`config.mk`:
```
export PLATFORM = ihp-sg13g2
export DESIGN_NAME = writeback_regfile
export DESIGN_NICKNAME = d
export VERILOG_FILES = /design/src/rtl/cpu_pkg.sv /design/src/rtl/wb_mux.sv /design/src/rtl/writeback_regfile.sv
export SDC_FILE = /design/constraint.sdc
export NUM_CORES = 2
export LEC_CHECK = 0
export CAP_MARGIN = 40
export CORE_ASPECT_RATIO = 0.7
export CORE_MARGIN = 20
export CORE_UTILIZATION = 50
export CTS_BUF_LIST = sg13g2_buf_4 sg13g2_buf_8
export DETAILED_ROUTE_END_ITERATION = 16
export DONT_BUFFER_PORTS = 1
export PLACE_DENSITY = 0.7
export SYNTH_ARGS = -nofsm -noshare
export SYNTH_HDL_FRONTEND = slang
export SYNTH_HIERARCHICAL = 1
export SYNTH_SLANG_ARGS = --single-unit
```
`constraint.sdc`:
```
create_clock -name clk -period 2.3 [get_ports clk]
set_input_delay 0.69 -clock clk [delete_from_list [all_inputs] [get_ports clk]]
set_output_delay 0.69 -clock clk [all_outputs]
set_load 0.005 [all_outputs]
```
`src/rtl/cpu_pkg.sv`:
```
// Shared CPU encodings: write-back source, destination select and
// architecturally significant register indices.
package cpu_pkg;

    typedef enum logic [1:0] {
        WB_ALU  = 2'b00,
        WB_MEM  = 2'b01,
        WB_LUI  = 2'b10,
        WB_LINK = 2'b11
    } wb_sel_e;

    typedef enum logic [1:0] {
        DST_RT   = 2'b00,
        DST_RD   = 2'b01,
        DST_RA   = 2'b10,
        DST_NONE = 2'b11
    } dst_sel_e;

    localparam logic [4:0] REG_ZERO = 5'd0;
    localparam logic [4:0] REG_SP   = 5'd29;
    localparam logic [4:0] REG_RA   = 5'd31;

endpackage

```
`src/rtl/wb_mux.sv`:
```
// Write-back source mux and destination register resolution (purely combinational).
module wb_mux
    import cpu_pkg::*;
#(
    parameter int unsigned size = 32
) (
    input  logic [1:0]      wb_sel,
    input  logic [1:0]      dst_sel,
    input  logic [4:0]      rt,
    input  logic [4:0]      rd,
    input  logic [size-1:0] alu_result,
    input  logic [size-1:0] mem_data,
    input  logic [size-1:0] lui_result,
    input  logic [size-1:0] pc_plus4,
    output logic [size-1:0] wb_data,
    output logic [4:0]      wb_addr
);

    always_comb begin
        wb_data = '0;
        case (wb_sel_e'(wb_sel))
            WB_ALU:  wb_data = alu_result;
            WB_MEM:  wb_data = mem_data;
            WB_LUI:  wb_data = lui_result;
            WB_LINK: wb_data = pc_plus4;
            default: wb_data = '0;
        endcase
    end

    // DST_NONE maps to register 0, which turns the commit into a no-write.
    always_comb begin
        wb_addr = REG_ZERO;
        case (dst_sel_e'(dst_sel))
            DST_RT:   wb_addr = rt;
            DST_RD:   wb_addr = rd;
            DST_RA:   wb_addr = REG_RA;
            DST_NONE: wb_addr = REG_ZERO;
            default:  wb_addr = REG_ZERO;
        endcase
    end

endmodule

```
`src/rtl/writeback_regfile.sv`:
```
// Write-back stage plus 32-entry register file with two combinational read ports.
// Register 0 has no storage; register 29 resets to the initial stack pointer.
module writeback_regfile
    import cpu_pkg::*;
#(
    parameter int unsigned      size    = 32,
    parameter logic [size-1:0]  sp_init = 32'h0000_3FFC
) (
    input  logic            clk,
    input  logic            rst_n,
    input  logic            reg_write,
    input  logic [1:0]      wb_sel,
    input  logic [1:0]      dst_sel,
    input  logic [4:0]      rs,
    input  logic [4:0]      rt,
    input  logic [4:0]      rd,
    input  logic [size-1:0] alu_result,
    input  logic [size-1:0] mem_data,
    input  logic [size-1:0] lui_result,
    input  logic [size-1:0] pc_plus4,
    output logic [size-1:0] rs_data,
    output logic [size-1:0] rt_data,
    output logic [size-1:0] wb_data,
    output logic [4:0]      wb_addr
);

    logic [size-1:0] regs [1:31];
    logic            write_en;

    wb_mux #(
        .size(size)
    ) u_wb_mux (
        .wb_sel     (wb_sel),
        .dst_sel    (dst_sel),
        .rt         (rt),
        .rd         (rd),
        .alu_result (alu_result),
        .mem_data   (mem_data),
        .lui_result (lui_result),
        .pc_plus4   (pc_plus4),
        .wb_data    (wb_data),
        .wb_addr    (wb_addr)
    );

    assign write_en = reg_write && (wb_addr != REG_ZERO);

    always_ff @(posedge clk) begin
        if (!rst_n) begin
            for (int unsigned i = 1; i < 32; i++) begin
                regs[i] <= (5'(i) == REG_SP) ? sp_init : '0;
            end
        end else if (write_en) begin
            regs[wb_addr] <= wb_data;
        end
    end

    // No write-to-read bypass: reads see state as of the last edge.
    always_comb begin
        rs_data = '0;
        rt_data = '0;
        if (rs != REG_ZERO) rs_data = regs[rs];
        if (rt != REG_ZERO) rt_data = regs[rt];
    end

endmodule
```
`ihp-sg13g2_excerpts/config.mk`:
```
# From ihp-sg13g2/config.mk (excerpt)
# The design's config.mk overrides what is set with ?=.
export DONT_USE_CELLS += \
sg13g2_lgcp_1 \
sg13g2_sighold \
sg13g2_slgcp_1 \
sg13g2_dfrbp_2
export IO_PLACER_V ?= Metal2
export IO_PLACER_H ?= Metal3
export MIN_ROUTING_LAYER    ?= Metal2
export MAX_ROUTING_LAYER    ?= Metal5
```
`ihp-sg13g2_excerpts/tech.lef`:
```
# From ihp-sg13g2/lef/sg13g2_tech.lef (excerpt)
LAYER Metal1
  TYPE ROUTING ;
  DIRECTION HORIZONTAL ;
  PITCH 0.42 ;
  WIDTH 0.16 ;
END Metal1
LAYER Metal2
  TYPE ROUTING ;
  DIRECTION VERTICAL ;
  PITCH 0.48 ;
  WIDTH 0.20 ;
END Metal2
LAYER Metal3
  TYPE ROUTING ;
  DIRECTION HORIZONTAL ;
  PITCH 0.42 ;
  WIDTH 0.20 ;
END Metal3
LAYER Metal4
  TYPE ROUTING ;
  DIRECTION VERTICAL ;
  PITCH 0.48 ;
  WIDTH 0.20 ;
END Metal4
LAYER Metal5
  TYPE ROUTING ;
  DIRECTION HORIZONTAL ;
  PITCH 0.42 ;
  WIDTH 0.20 ;
END Metal5
# From ihp-sg13g2/lef/sg13g2_stdcell.lef (excerpt)
SITE CoreSite
  CLASS CORE ;
  SIZE 0.48 BY 3.78 ;
END CoreSite
```
`ihp-sg13g2_excerpts/setRC.tcl`:
```
# From ihp-sg13g2/setRC.tcl (excerpt)
# Resistance in kohm and capacitance in pF, per um of wire. Final timing uses extracted values instead.
set_layer_rc -layer Metal2 -resistance 2.53519E-03 -capacitance 1.69121E-04
set_layer_rc -layer Metal3 -resistance 1.54329E-03 -capacitance 1.82832E-04
set_layer_rc -layer Metal4 -resistance 6.31424E-04 -capacitance 1.66454E-04
set_layer_rc -layer Metal5 -resistance 6.84051E-04 -capacitance 8.57431E-05
set_wire_rc -signal -resistance 2.07259E-03 -capacitance 1.73072E-04
set_wire_rc -clock -resistance 2.48603E-03 -capacitance 1.44812E-04
```
`ihp-sg13g2_excerpts/cells.lib`:
```
/* An excerpt, not the whole library; the values are those that the flow read. Cells: for some kinds
   of gate, the type with the most instances after synthesis. Some cells of the worst setup path
   after layout are included. Some of that path's arcs have their delay table, with only the index
   points near the path's slews and loads. Of an arc's conditions, only those that set its delay on
   the path are kept. Other cells, attributes and tables are omitted. */
/* ihp-sg13g2/lib/sg13g2_stdcell_typ_1p20V_25C.lib */
library (sg13g2_stdcell_typ_1p20V_25C) {
  delay_model : table_lookup;
  capacitive_load_unit (1,pf);
  leakage_power_unit : "1pW";
  time_unit : "1ns";
  voltage_unit : "1V";
  nom_temperature : 25;
  nom_voltage : 1.2;
  operating_conditions (sg13g2_stdcell_typ_1p20V_25C) {
    process : 1;
    temperature : 25;
    voltage : 1.2;
  }
  lu_table_template (TIMING_DELAY_7x7ds1) {
    variable_1 : input_net_transition;
    variable_2 : total_output_net_capacitance;
  }
  cell (sg13g2_a221oi_1) {
    area : 14.5152;
    pin (Y) {
      direction : "output";
      function : "!((A1*A2)+(B1*B2)+C1)";
      timing () {
        related_pin : "B1";
        timing_sense : negative_unate;
        timing_type : combinational;
        when : "(A1 * !A2 * B2 * !C1)";
        cell_rise (TIMING_DELAY_7x7ds1) {
          index_1 ("0.0186, 0.0966");
          index_2 ("0.001, 0.0234");
          values ( \
            "0.0954356, 0.296232", \
            "0.122105, 0.32595" \
          );
        }
      }
    }
    pin (A1) {
      direction : "input";
      capacitance : 0.00296655;
      rise_capacitance : 0.00294125;
      fall_capacitance : 0.00299185;
    }
    pin (A2) {
      direction : "input";
      capacitance : 0.00300247;
      rise_capacitance : 0.00305076;
      fall_capacitance : 0.00295419;
    }
    pin (B1) {
      direction : "input";
      capacitance : 0.00292453;
      rise_capacitance : 0.00291621;
      fall_capacitance : 0.00293285;
    }
    pin (B2) {
      direction : "input";
      capacitance : 0.00302059;
      rise_capacitance : 0.00308525;
      fall_capacitance : 0.00295594;
    }
    pin (C1) {
      direction : "input";
      capacitance : 0.0028559;
      rise_capacitance : 0.00293337;
      fall_capacitance : 0.00277843;
    }
  }
  cell (sg13g2_a22oi_1) {
    area : 10.8486;
    pin (Y) {
      direction : "output";
      function : "!((A1*A2)+(B1*B2))";
      timing () {
        related_pin : "B1";
        timing_sense : negative_unate;
        timing_type : combinational;
        when : "(A1 * !A2)";
        cell_fall (TIMING_DELAY_7x7ds1) {
          index_1 ("0.174, 0.3294");
          index_2 ("0.001, 0.0234");
          values ( \
            "0.0807496, 0.201356", \
            "0.101953, 0.253105" \
          );
        }
      }
    }
    pin (A1) {
      direction : "input";
      capacitance : 0.00310361;
      rise_capacitance : 0.00308057;
      fall_capacitance : 0.00312665;
    }
    pin (A2) {
      direction : "input";
      capacitance : 0.00309569;
      rise_capacitance : 0.00314706;
      fall_capacitance : 0.00304433;
    }
    pin (B1) {
      direction : "input";
      capacitance : 0.00303787;
      rise_capacitance : 0.00317505;
      fall_capacitance : 0.0029007;
    }
    pin (B2) {
      direction : "input";
      capacitance : 0.00301539;
      rise_capacitance : 0.00307879;
      fall_capacitance : 0.002952;
    }
  }
  cell (sg13g2_buf_1) {
    area : 7.2576;
    cell_leakage_power : 110.317;
    pin (X) {
      direction : "output";
      function : "A";
    }
    pin (A) {
      direction : "input";
      capacitance : 0.00226339;
      rise_capacitance : 0.00229273;
      fall_capacitance : 0.00223405;
    }
  }
  cell (sg13g2_buf_2) {
    area : 9.072;
    pin (X) {
      direction : "output";
      function : "A";
      timing () {
        related_pin : "A";
        timing_sense : positive_unate;
        timing_type : combinational;
        cell_fall (TIMING_DELAY_7x7ds1) {
          index_1 ("0.0186, 0.0966");
          index_2 ("0.001, 0.0468, 0.078");
          values ( \
            "0.0610477, 0.122568, 0.157706", \
            "0.0973287, 0.160149, 0.195372" \
          );
        }
      }
    }
    pin (A) {
      direction : "input";
      capacitance : 0.00261926;
      rise_capacitance : 0.002663;
      fall_capacitance : 0.00257552;
    }
  }
  cell (sg13g2_buf_4) {
    area : 14.5152;
    pin (X) {
      direction : "output";
      function : "A";
      timing () {
        related_pin : "A";
        timing_sense : positive_unate;
        timing_type : combinational;
        cell_fall (TIMING_DELAY_7x7ds1) {
          index_1 ("0.0966, 0.174");
          index_2 ("0.001, 0.0936");
          values ( \
            "0.0998451, 0.165055", \
            "0.124525, 0.191821" \
          );
        }
      }
    }
    pin (A) {
      direction : "input";
      capacitance : 0.00370215;
      rise_capacitance : 0.0038592;
      fall_capacitance : 0.00354511;
    }
  }
  cell (sg13g2_dfrbpq_1) {
    area : 48.9888;
    cell_leakage_power : 510.516;
    pin (Q) {
      direction : "output";
      function : "IQ";
    }
    pin (CLK) {
      direction : "input";
      capacitance : 0.00276968;
      rise_capacitance : 0.00296935;
      fall_capacitance : 0.00253673;
    }
    pin (D) {
      direction : "input";
      capacitance : 0.00141962;
      rise_capacitance : 0.00140953;
      fall_capacitance : 0.00142972;
    }
    pin (RESET_B) {
      direction : "input";
      capacitance : 0.00508666;
      rise_capacitance : 0.00509659;
      fall_capacitance : 0.00507838;
    }
    ff (IQ,IQN) {
      clear : "RESET_B'";
      clocked_on : "CLK";
      next_state : "D";
    }
  }
  cell (sg13g2_mux4_1) {
    area : 38.1024;
    cell_leakage_power : 464.975;
    pin (X) {
      direction : "output";
      function : "(A0*(!S0*!S1))+(A1*(S0*!S1))+(A2*(!S0*S1))+(A3*(S0*S1))";
      timing () {
        related_pin : "S0";
        timing_sense : negative_unate;
        timing_type : combinational;
        when : "(A2 * !A3 * S1)";
        cell_fall (TIMING_DELAY_7x7ds1) {
          index_1 ("0.174, 0.3294");
          index_2 ("0.001, 0.0234");
          values ( \
            "0.259685, 0.3404", \
            "0.296848, 0.377372" \
          );
        }
      }
    }
    pin (A0) {
      direction : "input";
      capacitance : 0.0027824;
      rise_capacitance : 0.00282588;
      fall_capacitance : 0.00273892;
    }
    pin (A1) {
      direction : "input";
      capacitance : 0.00275974;
      rise_capacitance : 0.00280055;
      fall_capacitance : 0.00271894;
    }
    pin (A2) {
      direction : "input";
      capacitance : 0.00278105;
      rise_capacitance : 0.0028228;
      fall_capacitance : 0.0027393;
    }
    pin (A3) {
      direction : "input";
      capacitance : 0.00284281;
      rise_capacitance : 0.00288339;
      fall_capacitance : 0.00280222;
    }
    pin (S0) {
      direction : "input";
      capacitance : 0.00824878;
      rise_capacitance : 0.00983066;
      fall_capacitance : 0.0066669;
    }
    pin (S1) {
      direction : "input";
      capacitance : 0.00501805;
      rise_capacitance : 0.0050733;
      fall_capacitance : 0.0049628;
    }
  }
  cell (sg13g2_nand2_1) {
    area : 7.2576;
    cell_leakage_power : 81.2456;
    pin (Y) {
      direction : "output";
      function : "!(A*B)";
    }
    pin (A) {
      direction : "input";
      capacitance : 0.00288593;
      rise_capacitance : 0.00292764;
      fall_capacitance : 0.00284422;
    }
    pin (B) {
      direction : "input";
      capacitance : 0.00297812;
      rise_capacitance : 0.00309603;
      fall_capacitance : 0.0028602;
    }
  }
  cell (sg13g2_o21ai_1) {
    area : 9.072;
    cell_leakage_power : 126.64;
    pin (Y) {
      direction : "output";
      function : "!((A1+A2)*B1)";
    }
    pin (A1) {
      direction : "input";
      capacitance : 0.00337155;
      rise_capacitance : 0.00346418;
      fall_capacitance : 0.00327892;
    }
    pin (A2) {
      direction : "input";
      capacitance : 0.0033406;
      rise_capacitance : 0.00352754;
      fall_capacitance : 0.00315366;
    }
    pin (B1) {
      direction : "input";
      capacitance : 0.00320963;
      rise_capacitance : 0.00329962;
      fall_capacitance : 0.00311964;
    }
  }
}
```
# Word-level counts from Yosys, hierarchy flattened
# Memory sizes are Yosys's and may differ from the RTL's.
# Index checks and enable logic that the tools add are counted.
[classes] eq_ne=6 muxes=11 n_reduce_logical=7
[ops] op="32-bit one-hot mux with 4 select lines" count=1
[ops] op="32-bit two-way mux" count=3
[ops] op="32-bit OR reduction" count=1
[ops] op="5-bit one-hot mux with 4 select lines" count=1
[ops] op="5-bit nonzero test" count=3
[ops] op="2-bit == test, second input constant" count=4
[ops] op="1-bit two-way mux" count=5
[ops] op="5-bit two-way mux" count=1
[ops] op="2-bit by 1-bit == test with 1-bit output, second input constant" count=2
[ops] op="2-bit zero test" count=2
[ops] op="1-bit logical AND" count=1
[word_totals] regBits=0 ramBits=992 inputBits=150 out_inout_bits=101 word_cells=25 n_memories=1
[mem_list] name="regs" words=31 width=32 rd=2 rd_ports_with_merged_regs=0 wr=31 line_no="writeback_regfile.sv:27" text="logic [size-1:0] regs [1:31];"

# Logic depth before layout (Yosys ltp)
[logic_depth] ltp_word=9 depth_mapped=11 depth_no_buf=7

# By module
# Netlist, hierarchy kept.
[by_module_without_submodules] module="writeback_regfile" n_inst=1 cells_per_inst=5876 area_each_um2=107266.1 seq_area_each_um2=48596.9
[by_module_without_submodules] module="wb_mux" n_inst=1 cells_per_inst=57 area_each_um2=1602.1 seq_area_each_um2=0.0

# Worst setup path before layout
# No wires, ideal clock.
[synth_timing] path_type="in2out" start="in rs[0]" end="out rs_data[10]" t_arrival_ns=1.587 slack_ns=0.023 cell_stages=7 path_buffers=4 path_cell_list="buf_2 buf_8 buf_8 buf_4 mux4_1 a221oi_1 a22oi_1"
[synth_between] elab_chain_cells=2 word_cells_on_any_way=3 classes_between="mux: 1; reduce/logical: 1; memory: 1"
[synth_lines] item="from (decl)" line_no="writeback_regfile.sv:14" text="input logic [4:0] rs,"
[synth_lines] item="memory read 31 x 32 bit / 5-bit nonzero test (equally long branches)"
[synth_lines] item="32-bit two-way mux (*)" line_no="writeback_regfile.sv:61" text="if (rs != REG_ZERO) rs_data = regs[rs];"
[synth_lines] item="to (decl)" line_no="writeback_regfile.sv:21" text="output logic [size-1:0] rs_data,"
# Mark *: on every way between the ends. The rest lies on a longest branch, timed or not.

# Worst setup path in the final report
[layout_timing] start="in rs[0]" end="out rs_data[19]"
# Same word-level chain as after synthesis.

# Cells and area after synthesis, for the excerpt's cell types
[synth_cells_by_type] lib_cell="nand2_1" count=1936 total_area_um2=14050.7
[synth_cells_by_type] lib_cell="o21ai_1" count=1018 total_area_um2=9235.3
[synth_cells_by_type] lib_cell="dfrbpq_1" count=992 total_area_um2=48596.9
[synth_cells_by_type] lib_cell="mux4_1" count=421 total_area_um2=16041.1
[synth_cells_by_type] lib_cell="buf_1" count=250 total_area_um2=1814.4
[synth_cells_by_type] lib_cell="buf_4" count=127 total_area_um2=1843.4
[synth_cells_by_type] lib_cell="buf_2" count=111 total_area_um2=1007.0
[synth_cells_by_type] lib_cell="a221oi_1" count=103 total_area_um2=1495.1
[synth_cells_by_type] lib_cell="a22oi_1" count=80 total_area_um2=867.9
[synth_cells_by_type] lib_cell="other types (26)" count=895 total_area_um2=13916.4
[synth_cells_by_type] lib_cell="all cells" count=5933 total_area_um2=108868.2

# Worst setup path after layout, arc by arc
# Extracted parasitics: loads include the wires, and delays are computed at the effective capacitance, not at the whole load.
[layout_launch] path_type="in2out" port_arrival_ns=0.6900
[layout_path_arcs] lib_cell="buf_16" pins="A to X" edge_in_out="rise to rise" wire_delay_in_ns=0.1858 input_slew_ns=0.3717 load_cap_pF=0.8225 cell_delay_ns=0.2966 out_arrival_ns=1.1725
[layout_path_arcs] lib_cell="mux4_1" pins="S0 to X" edge_in_out="rise to fall" wire_delay_in_ns=0.0367 input_slew_ns=0.2296 load_cap_pF=0.0113 cell_delay_ns=0.3100 out_arrival_ns=1.5192
[layout_path_arcs] lib_cell="a221oi_1" pins="B1 to Y" edge_in_out="fall to rise" wire_delay_in_ns=0.0002 input_slew_ns=0.0667 load_cap_pF=0.0129 cell_delay_ns=0.2191 out_arrival_ns=1.7384
[layout_path_arcs] lib_cell="a22oi_1" pins="B1 to Y" edge_in_out="rise to fall" wire_delay_in_ns=0.0002 input_slew_ns=0.2199 load_cap_pF=0.0205 cell_delay_ns=0.1992 out_arrival_ns=1.9379
[layout_path_arcs] lib_cell="buf_4" pins="A to X" edge_in_out="fall to fall" wire_delay_in_ns=0.0008 input_slew_ns=0.1614 load_cap_pF=0.0050 cell_delay_ns=0.1234 out_arrival_ns=2.0620
[layout_path_arcs] lib_cell="buf_2" pins="A to X" edge_in_out="fall to fall" wire_delay_in_ns=0.0000 input_slew_ns=0.0254 load_cap_pF=0.0073 cell_delay_ns=0.0726 out_arrival_ns=2.1347
[layout_path_end] t_arrival_ns=2.1348 required_time_ns=1.6100 slack_ns=-0.5248

==> metrics.txt <==
max-fanout violation count 8; DRT antenna net count 0; Fillers 10800; CTS tree built; Rel. slew slack 60.87%; Mapped Cells 5933; min cycle time layout 2825 ps; DP HPWL 186900 um; Mapped Area 0.1089 mm2; sw power 6.201 mW; RSZ-0062 raised after global routing true; max cap viols 0; DP Area 0.1191 mm2; Hold WC Path Type flop to flop; core region area 0.2149 mm2; routed len/inst 37.22 um; yosys warns 5; crit path kind primary input to primary output; ranking of synthesized cells by area dfrbpq_1, mux4_1, nand2_1; Vias/cell 6.670; I/O pins 251; final net count 7420; Layout Cells excl Fill 7272; status complete, but fails checks; GRT overflow 0; Clock Path Buffers 4; Final Worst Setup Slack -524.8 ps; Die Width 597.7 um; count of TritonRoute iterations in the first routing pass 5; Comb power frac 7.7%; Sink Count 992; Worst-Skew Late Latency 470 ps; Final Instance Area 0.1252 mm2; Yosys cell types 35; total wire length 270700 um; Well Taps 0; Largest Register regs; FF+latch area 0.04860 mm2; leakage power 6481 nW; synth cell count leaders nand2_1, o21ai_1, dfrbpq_1; Synth Flop Type dfrbpq_1; Hold Vio Cnt, Final 0; Worst Path Max Fanout 150; power share of the sequential group 64.0%; Inst Count DP 7057; Clk Tree Root Cell buf_8; Clock Skew 0 ps; DRC 0; ANT cells 0; cell with the most instances after synthesis nand2_1; clk slew on worst S/H paths 30 ps; final setup vio count 64; max reg flops 992; critical-path cell list buf_16 > mux4_1 > a221oi_1 > a22oi_1 > buf_4 > buf_2; Avg Cell Area, Syn 18.35 um2; Num CTS Buffers 173; first-pass GRT wire length 388300 um; Crit path required time 1610 ps; antenna violations before repair 1; Total Routing Usage GR 13.06%; Setup crit end kind primary output; share of cells above drive strength 1 11.23%; slowest CP cell mux4_1; CP Data Arrival Time 2130 ps; DR vias 48510; Seq cells post-synth 992; largest net degree at the start of global routing 985; sequential share of the synthesized area 44.64%; Total Die Area 0.2573 mm2; cell taking the most area after synthesis dfrbpq_1; switching share of power 16.81%; synth-to-layout area growth 15.00%; area of the multi-input gates 0.05041 mm2; failing checks max-fanout violations, negative setup slack; GPL Wtd Cong 0.5794; H-Tree Depth 5; Slowest Stage Delay on Critical Path 310 ps; Least-Margin Pin Slew 981.2 ps; post-route clock period utilization 122.8%; Die Y 430.4 um; Slew Limit Fails 0; starting density of the core 50.67%; setup TNS after final layout -22130 ps; Worst setup SP type primary input; vias in the first global route 47830; Place WS -1446 ps; share of the synthesized area in the top cell type 44.64%; Pwr Density 294.6 mW/mm2; Int Pwr 30.67 mW; Largest regs regs: 992 flops; port buffer count 0; clock power share 28.2%; Rows 102; drt initial violations 3320; fmax 354.0 MHz; peak supply drop 11.33 mV
-- metal layers --
layer | wire length [um] | share of wire [%] | vias to the layer above | track usage, %
Metal1 | - | - | 23660 | -
Metal2 | 124900 | 46 | 22950 | 29.33
Metal4 | 14050 | 5.2 | 43 | 0.4787
Metal5 | 683 | 0.25 | - | 0.06229
Metal3 | 131000 | 48 | 1857 | 22.95
-- per-stage QoR --
step / utilization, % / total power, mW / hold slack (ps)
final: 58.27 / 36.88 / 302.7
after global routing: 58.27 / 37.81 / 313.5
after CTS: 57.85 / 36.68 / 305.3
after detailed placement: 55.43 / 26.52 / 294.6
after global placement: 55.43 / 26.48 / 287.6
after floorplan: - / 26.10 / 274.2
-- placed cells by master, fill, tap and decap left out, types with 57 or more instances in the layout --
master and instances:
mux2_1 253, buf_4 58, nand3_1 98, buf_1 283, tiehi 992, mux4_1 421
buf_8 436, buf_2 172, a221oi_1 103, nand2_1 1924, o21ai_1 1018, a21oi_1 57
a22oi_1 80, a21o_1 60, buf_16 89, dfrbpq_1 992
-- repair_timing --
action                                  CTS  global route
hold buffers                              0             0
endpoints found under the setup margin   64           489
setup buffers                            22            22
resized for setup                        91            67
cloned                                    0             4
pin swaps                                98            84
-- kinds of logic (layout without fill, tap and decap cells) --
logic type	Yosys count	in the layout	synth area share [%]
muxes	674	674	18.95
DFF	992	992	44.64
AOI/OAI and AO/OA	1320	1320	11.85
other	1	992	0.006666
and+or+nand+nor	2217	2217	15.40
buffers and inverters	729	1077	9.158
-- worst max-delay path: cells and delay by family --
family                 cells  cell delay, ps
AOI/OAI and AO/OA          2             420
muxes                      1             310
buffers and inverters      3             490
-- layout make-up --
cell class / instances / area share, %
inverter: 39 / 0.1811
timing repair buffer: 861 / 11.66
clock buffer: 177 / 3.334
tie: 992 / 5.750
multi-input combinational: 4211 / 40.26
sequential: 992 / 38.81
-- power groups by stage --
| stage | sequential [mW] | clock, mW | combinational, mW |
|---|---|---|---|
| after floorplan | 23.8 | 0 | 2.28 |
| after global placement | 23.9 | 0 | 2.62 |
| after detailed placement | 23.9 | 0 | 2.66 |
| after CTS | 23.6 | 10.4 | 2.71 |
| after global routing | 23.6 | 11.0 | 3.20 |
| final | 23.6 | 10.4 | 2.85 |
-- final timing paths --
kind | start | to | slack (ps) | cells past startpoint
max | rs[0] | rs_data[19] | -520 | 6
min | regs[6][17] | regs[6][17] | 300 | 2
max reg2reg | regs[21][2] | regs[21][2] | 1710 | 2
min reg2reg | regs[6][17] | regs[6][17] | 300 | 2
No activity file was read; power rests on OpenSTA's default activity.
